### src/rtl/payoff_accumulator.sv
// Monte-Carlo pricer sink: counts STEPS samples per path, accumulates the European call
// payoff of each terminal sample over 2^LOG2_PATHS paths, then emits the discounted mean.
module payoff_accumulator #(
  parameter int W          = 16,
  parameter int STEPS      = 64,
  parameter int LOG2_PATHS = 10,
  parameter int ACC_W      = W + LOG2_PATHS
) (
  input  logic          clk,
  input  logic          rst_n,
  input  logic          start,
  input  logic [W-1:0]  strike,
  input  logic [15:0]   disc,
  input  logic          path_valid,
  input  logic [W-1:0]  path_price,
  output logic          path_ready,
  output logic          busy,
  output logic          done,
  output logic [W-1:0]  price_out,
  output logic [1:0]    state_dbg
);

  localparam int STEP_W = (STEPS > 1) ? $clog2(STEPS) : 1;
  localparam logic [STEP_W-1:0]     LAST_STEP = STEP_W'(STEPS - 1);
  localparam logic [LOG2_PATHS-1:0] LAST_PATH = '1;
  // mean (W bits) * disc (16 bits) + rounding constant needs W+17 bits.
  localparam int PROD_W = W + 17;

  typedef enum logic [1:0] {
    IDLE  = 2'd0,
    RUN   = 2'd1,
    MEAN  = 2'd2,
    SCALE = 2'd3
  } state_t;

  state_t                state;
  logic [STEP_W-1:0]     step_cnt;
  logic [LOG2_PATHS-1:0] path_cnt;
  logic [ACC_W-1:0]      acc;
  logic [W-1:0]          strike_r;
  logic [15:0]           disc_r;
  logic [W-1:0]          mean_r;

  logic                  xfer;
  logic [W:0]            diff;
  logic [W-1:0]          payoff;
  logic [PROD_W-1:0]     prod;
  logic [W+1:0]          scaled;
  logic [W-1:0]          price_sat;

  // Handshake: a sample moves on a rising edge where path_valid && path_ready;
  // path_ready depends only on the state, never on path_valid.
  always_comb begin
    path_ready = (state == RUN);
    busy       = (state != IDLE);
    state_dbg  = state;
    xfer       = path_valid && (state == RUN);
    diff       = {1'b0, path_price} - {1'b0, strike_r};
    payoff     = diff[W] ? '0 : diff[W-1:0];
    prod       = PROD_W'(mean_r) * PROD_W'(disc_r) + PROD_W'(17'h04000);
    scaled     = prod[PROD_W-1:15];
    price_sat  = (|scaled[W+1:W]) ? '1 : scaled[W-1:0];
  end

  always_ff @(posedge clk or negedge rst_n) begin
    if (!rst_n) begin
      state     <= IDLE;
      step_cnt  <= '0;
      path_cnt  <= '0;
      acc       <= '0;
      strike_r  <= '0;
      disc_r    <= '0;
      mean_r    <= '0;
      done      <= 1'b0;
      price_out <= '0;
    end else begin
      done <= 1'b0;
      case (state)
        IDLE: begin
          if (start) begin
            strike_r <= strike;
            disc_r   <= disc;
            step_cnt <= '0;
            path_cnt <= '0;
            acc      <= '0;
            state    <= RUN;
          end
        end
        RUN: begin
          if (xfer) begin
            if (step_cnt != LAST_STEP) begin
              step_cnt <= step_cnt + 1'b1;
            end else begin
              step_cnt <= '0;
              acc      <= acc + ACC_W'(payoff);
              if (path_cnt == LAST_PATH) state <= MEAN;
              else                       path_cnt <= path_cnt + 1'b1;
            end
          end
        end
        MEAN: begin
          mean_r <= W'(acc >> LOG2_PATHS);
          state  <= SCALE;
        end
        SCALE: begin
          price_out <= price_sat;
          done      <= 1'b1;
          state     <= IDLE;
        end
        default: state <= IDLE;
      endcase
    end
  end

endmodule

### config.mk
export PLATFORM = asap7
export DESIGN_NAME = payoff_accumulator
export DESIGN_NICKNAME = d
export VERILOG_FILES = /design/src/rtl/payoff_accumulator.sv
export SDC_FILE = /design/constraint.sdc
export NUM_CORES = 1
export LEC_CHECK = 0
export BUFFER_PORTS_ARGS = -buffer_cell BUFx3_ASAP7_75t_R
export CORE_MARGIN = 1
export CORE_UTILIZATION = 64
export CORNER = TC
export DETAILED_ROUTE_END_ITERATION = 10
export GPL_TIMING_DRIVEN = 0
export PLACE_DENSITY_LB_ADDON = 0.25
export SLEW_MARGIN = 20
export SYNTH_ARGS = -nofsm -noshare
export SYNTH_HDL_FRONTEND = slang
export SYNTH_SLANG_ARGS = --single-unit
### constraint.sdc
# times in ps, capacitances in fF
create_clock -name clk -period 1200 [get_ports clk]
set_clock_uncertainty 20 [all_clocks]
set_input_delay 0 -clock clk [delete_from_list [all_inputs] [get_ports clk]]
set_output_delay 0 -clock clk [all_outputs]
set_load 1 [all_outputs]
==> qor.yml <==
place_ws_ps: 150
relSlewSlack: 0.473
cts.sinks: 109
crit_required_ps: 1234
finalSetupTns_ps: 0
place_congestion: 0.617
netlist_instances: 1906
cp_cell_sequence: "BUFx2 -> BUFx2 -> BUFx2 -> NOR2x1 -> FAx1 -> INVx1 -> OA21x2 -> OA22x2 -> OA22x2 -> XNOR2x2 -> FAx1 -> INVx1 -> FAx1 -> AND2x2 -> OA211x2 -> OR5x1 -> AO32x1 -> AOI211x1 -> AO21x1 -> AO21x1 -> AO31x2 -> OAI21x1 -> BUFx2 -> AOI22x1"
max_freq_mhz: 940
netlist_area_um2: 228
min_period_ps: 1064
yosysUniqueCellTypes: 51
crit_slowest_cell: "FAx1"
path_class: "reg2reg"
dpl.hpwl_um: 3660
yosysWarnings: 1
rsz0062_at_grt: "no"
post-route-drc-count: 0
finalHoldViolCount: 0
hold_path.class: "in2reg"
drt-pass1-iter-count: 4
numPortBuffers: 71
coreArea_um2: 350
start_util: 0.650
async_reset_ff_frac: 1.00
cts_tree: "built"
setup_slack_ps: 136
instances_no_fill: 2443
drv_slew: 0
grt_pass1_wl_um: 7760
wl_um: 4720
postSynthAreaPerCell_um2: 0.119
worstSetupStartpointType: "register"
synth_top_flop_cell: "DFFASRHQNx1"
clkTransAtPathRegs_ps: 39
root_buffer: "BUFx4"
tightestPinTransition_ps: 169
area_delta_synth_final_pct: 14.3
track_usage: 0.136
status: "finished, final reports clean"
r2r_start: "mean_r[1]"
clk_latency_ps: 77
vias: 17100
fill_cells: 1667
setup-violations-final: 0
cp-end-kind: "register"
r2r_cells: 24
clockBufferDepth: 2
worstHoldStart: "disc[3]"
crit_start: "mean_r[1]"
htreeDepth: 3
die_area_um2: 435
dieWidth_um: 20.9
wire_per_inst_um: 1.93
synth-seq-cells: 109
place_inst: 2225
cpMostUsedCell: "BUFx2"
cpPeakStageDelay_ps: 131
cts_setup_buffers: 0
cp_max_fo: 10
grt_max_degree: 48
route.antenna.remaining_nets: 0
maxCapViolCount: 0
drive_gt1_frac: 0.364
cp.arrival_ps: 1099
dieHeight_um: 20.9
nNetsFinal: 2530
holdPathStages: 7
drt_iter0_drc: 409
pin_count: 73
yosysSeqAreaShare: 0.182
diodes: 0
cts_buffers: 9
grt_overflow: 0
finalCritPeriodShare: 0.887
grt_pass1_vias: 16300
rows: 69
ctsResizeCount: 0
vias_per_cell: 6.99
[Yosys cell counts, types with 6 or more instances]
| cell type | n | area, µm² |
|---|---|---|
| INVx1 | 356 | 15.6 |
| NOR2x1 | 291 | 25.5 |
| FAx1 | 178 | 36.3 |
| XNOR2x2 | 118 | 18.9 |
| DFFASRHQNx1 | 109 | 41.3 |
| AO21x1 | 104 | 9.10 |
| BUFx2 | 96 | 7.00 |
| OR3x1 | 71 | 6.21 |
| AND2x2 | 62 | 5.42 |
| XOR2x2 | 62 | 9.94 |
| AND3x1 | 52 | 4.55 |
| NAND2x1 | 50 | 4.37 |
| OR2x2 | 49 | 4.29 |
| MAJx2 | 42 | 5.51 |
| OA21x2 | 41 | 4.18 |
| AOI21x1 | 33 | 3.85 |
| OA211x2 | 28 | 3.27 |
| OAI21x1 | 28 | 3.27 |
| AOI22x1 | 16 | 2.33 |
| OR4x1 | 16 | 1.63 |
| AND4x1 | 10 | 1.02 |
| OA22x2 | 7 | 1.02 |
| OAI22x1 | 7 | 1.02 |
| OR4x2 | 6 | 0.700 |
[registers in the layout, summed over array words and instances, names as in the netlist]
signal,cells
done,1
step_cnt,6
path_cnt,10
disc_r,16
state_dbg,2
mean_r,16
price_out,16
acc,26
strike_r,16
[final timing paths]
| kind | to | slack [ps] |
|---|---|---|
| min reg2reg | price_out[2] | 35 |
| max in group asynchronous | disc_r[5] | 1068 |
| min | disc_r[3] | 4 |
| max | price_out[7] | 136 |
| min in group asynchronous | path_cnt[7] | 9 |
| max reg2reg | price_out[7] | 136 |
[cell families after synthesis]
logic type | count (synthesis) | synth area share
compound gates | 300 | 0.151
buf+inv | 458 | 0.103
flops | 109 | 0.182
fa+ha+maj | 221 | 0.184
simple gates | 635 | 0.252
other cells | 1 | 0.000192
xor+xnor | 182 | 0.128
[final cells by class]
| cell class | instances | area, µm² | area share |
|---|---|---|---|
| tap | 138 | 4.02 | 0.0155 |
| inverter | 356 | 15.6 | 0.0599 |
| clock buffer | 10 | 0.991 | 0.00381 |
| clock inverter | 6 | 0.889 | 0.00342 |
| multi-input combinational | 1338 | 163 | 0.626 |
| sequential | 109 | 41.3 | 0.159 |
| buffer | 102 | 7.81 | 0.0300 |
| timing repair buffer | 275 | 21.8 | 0.0839 |
| tie | 109 | 4.77 | 0.0183 |
[layout by cell type (no fill, tap or decap), drive strengths merged, types with 16 or more instances in the layout]
master / count
AND2: 64
AND3: 53
AO21: 107
AOI21: 33
AOI22: 16
BUF: 387
DFFASRHQN: 109
FA: 178
INV: 361
MAJ: 43
NAND2: 50
NOR2: 291
OA21: 41
OA211: 28
OAI21: 28
OR2: 53
OR3: 72
OR4: 22
TIEHI: 109
XNOR2: 118
XOR2: 64
[worst max-delay path, delay by kind of cell, from the launching register on]
kind	cells	cell delay [ps]
AOI/OAI and AO/OA	11	318
buffers and inverters	6	247
adders and majority gates	3	241
and+or+nand+nor	3	100
DFF	1	68
xor gates and xnor gates	1	36
[per-stage QoR]
step / hold slack (ps) / area (µm²) / util
CTS: 0.244 / 260 / 0.743
global route: 1.76 / 260 / 0.743
global placement: 3.17 / 243 / 0.693
finish: 3.83 / 260 / 0.743
floorplan: -41.2 / 232 / -
detailed placement: -7.79 / 244 / 0.696
[metal layers]
| metal | GRT usage | vias up | routed length, µm |
|---|---|---|---|
| M7 | 0 | - | 0 |
| M2 | 0.292 | 9540 | 1450 |
| M3 | 0.314 | 1177 | 2650 |
| M5 | 0.0218 | 0 | 84 |
| M1 | - | 6264 | - |
| M4 | 0.0255 | 99 | 540 |
| M6 | 0 | 0 | 0 |
[timing repair]
item | CTS | global route
hold endpoints to repair | 160 | 0
setup endpoints to repair | 0 | 0
hold buffers | 202 | 0
Power is left out: the tool's default activity adds up to more than one toggle a clock period on the data nets, which glitch-free logic cannot reach.
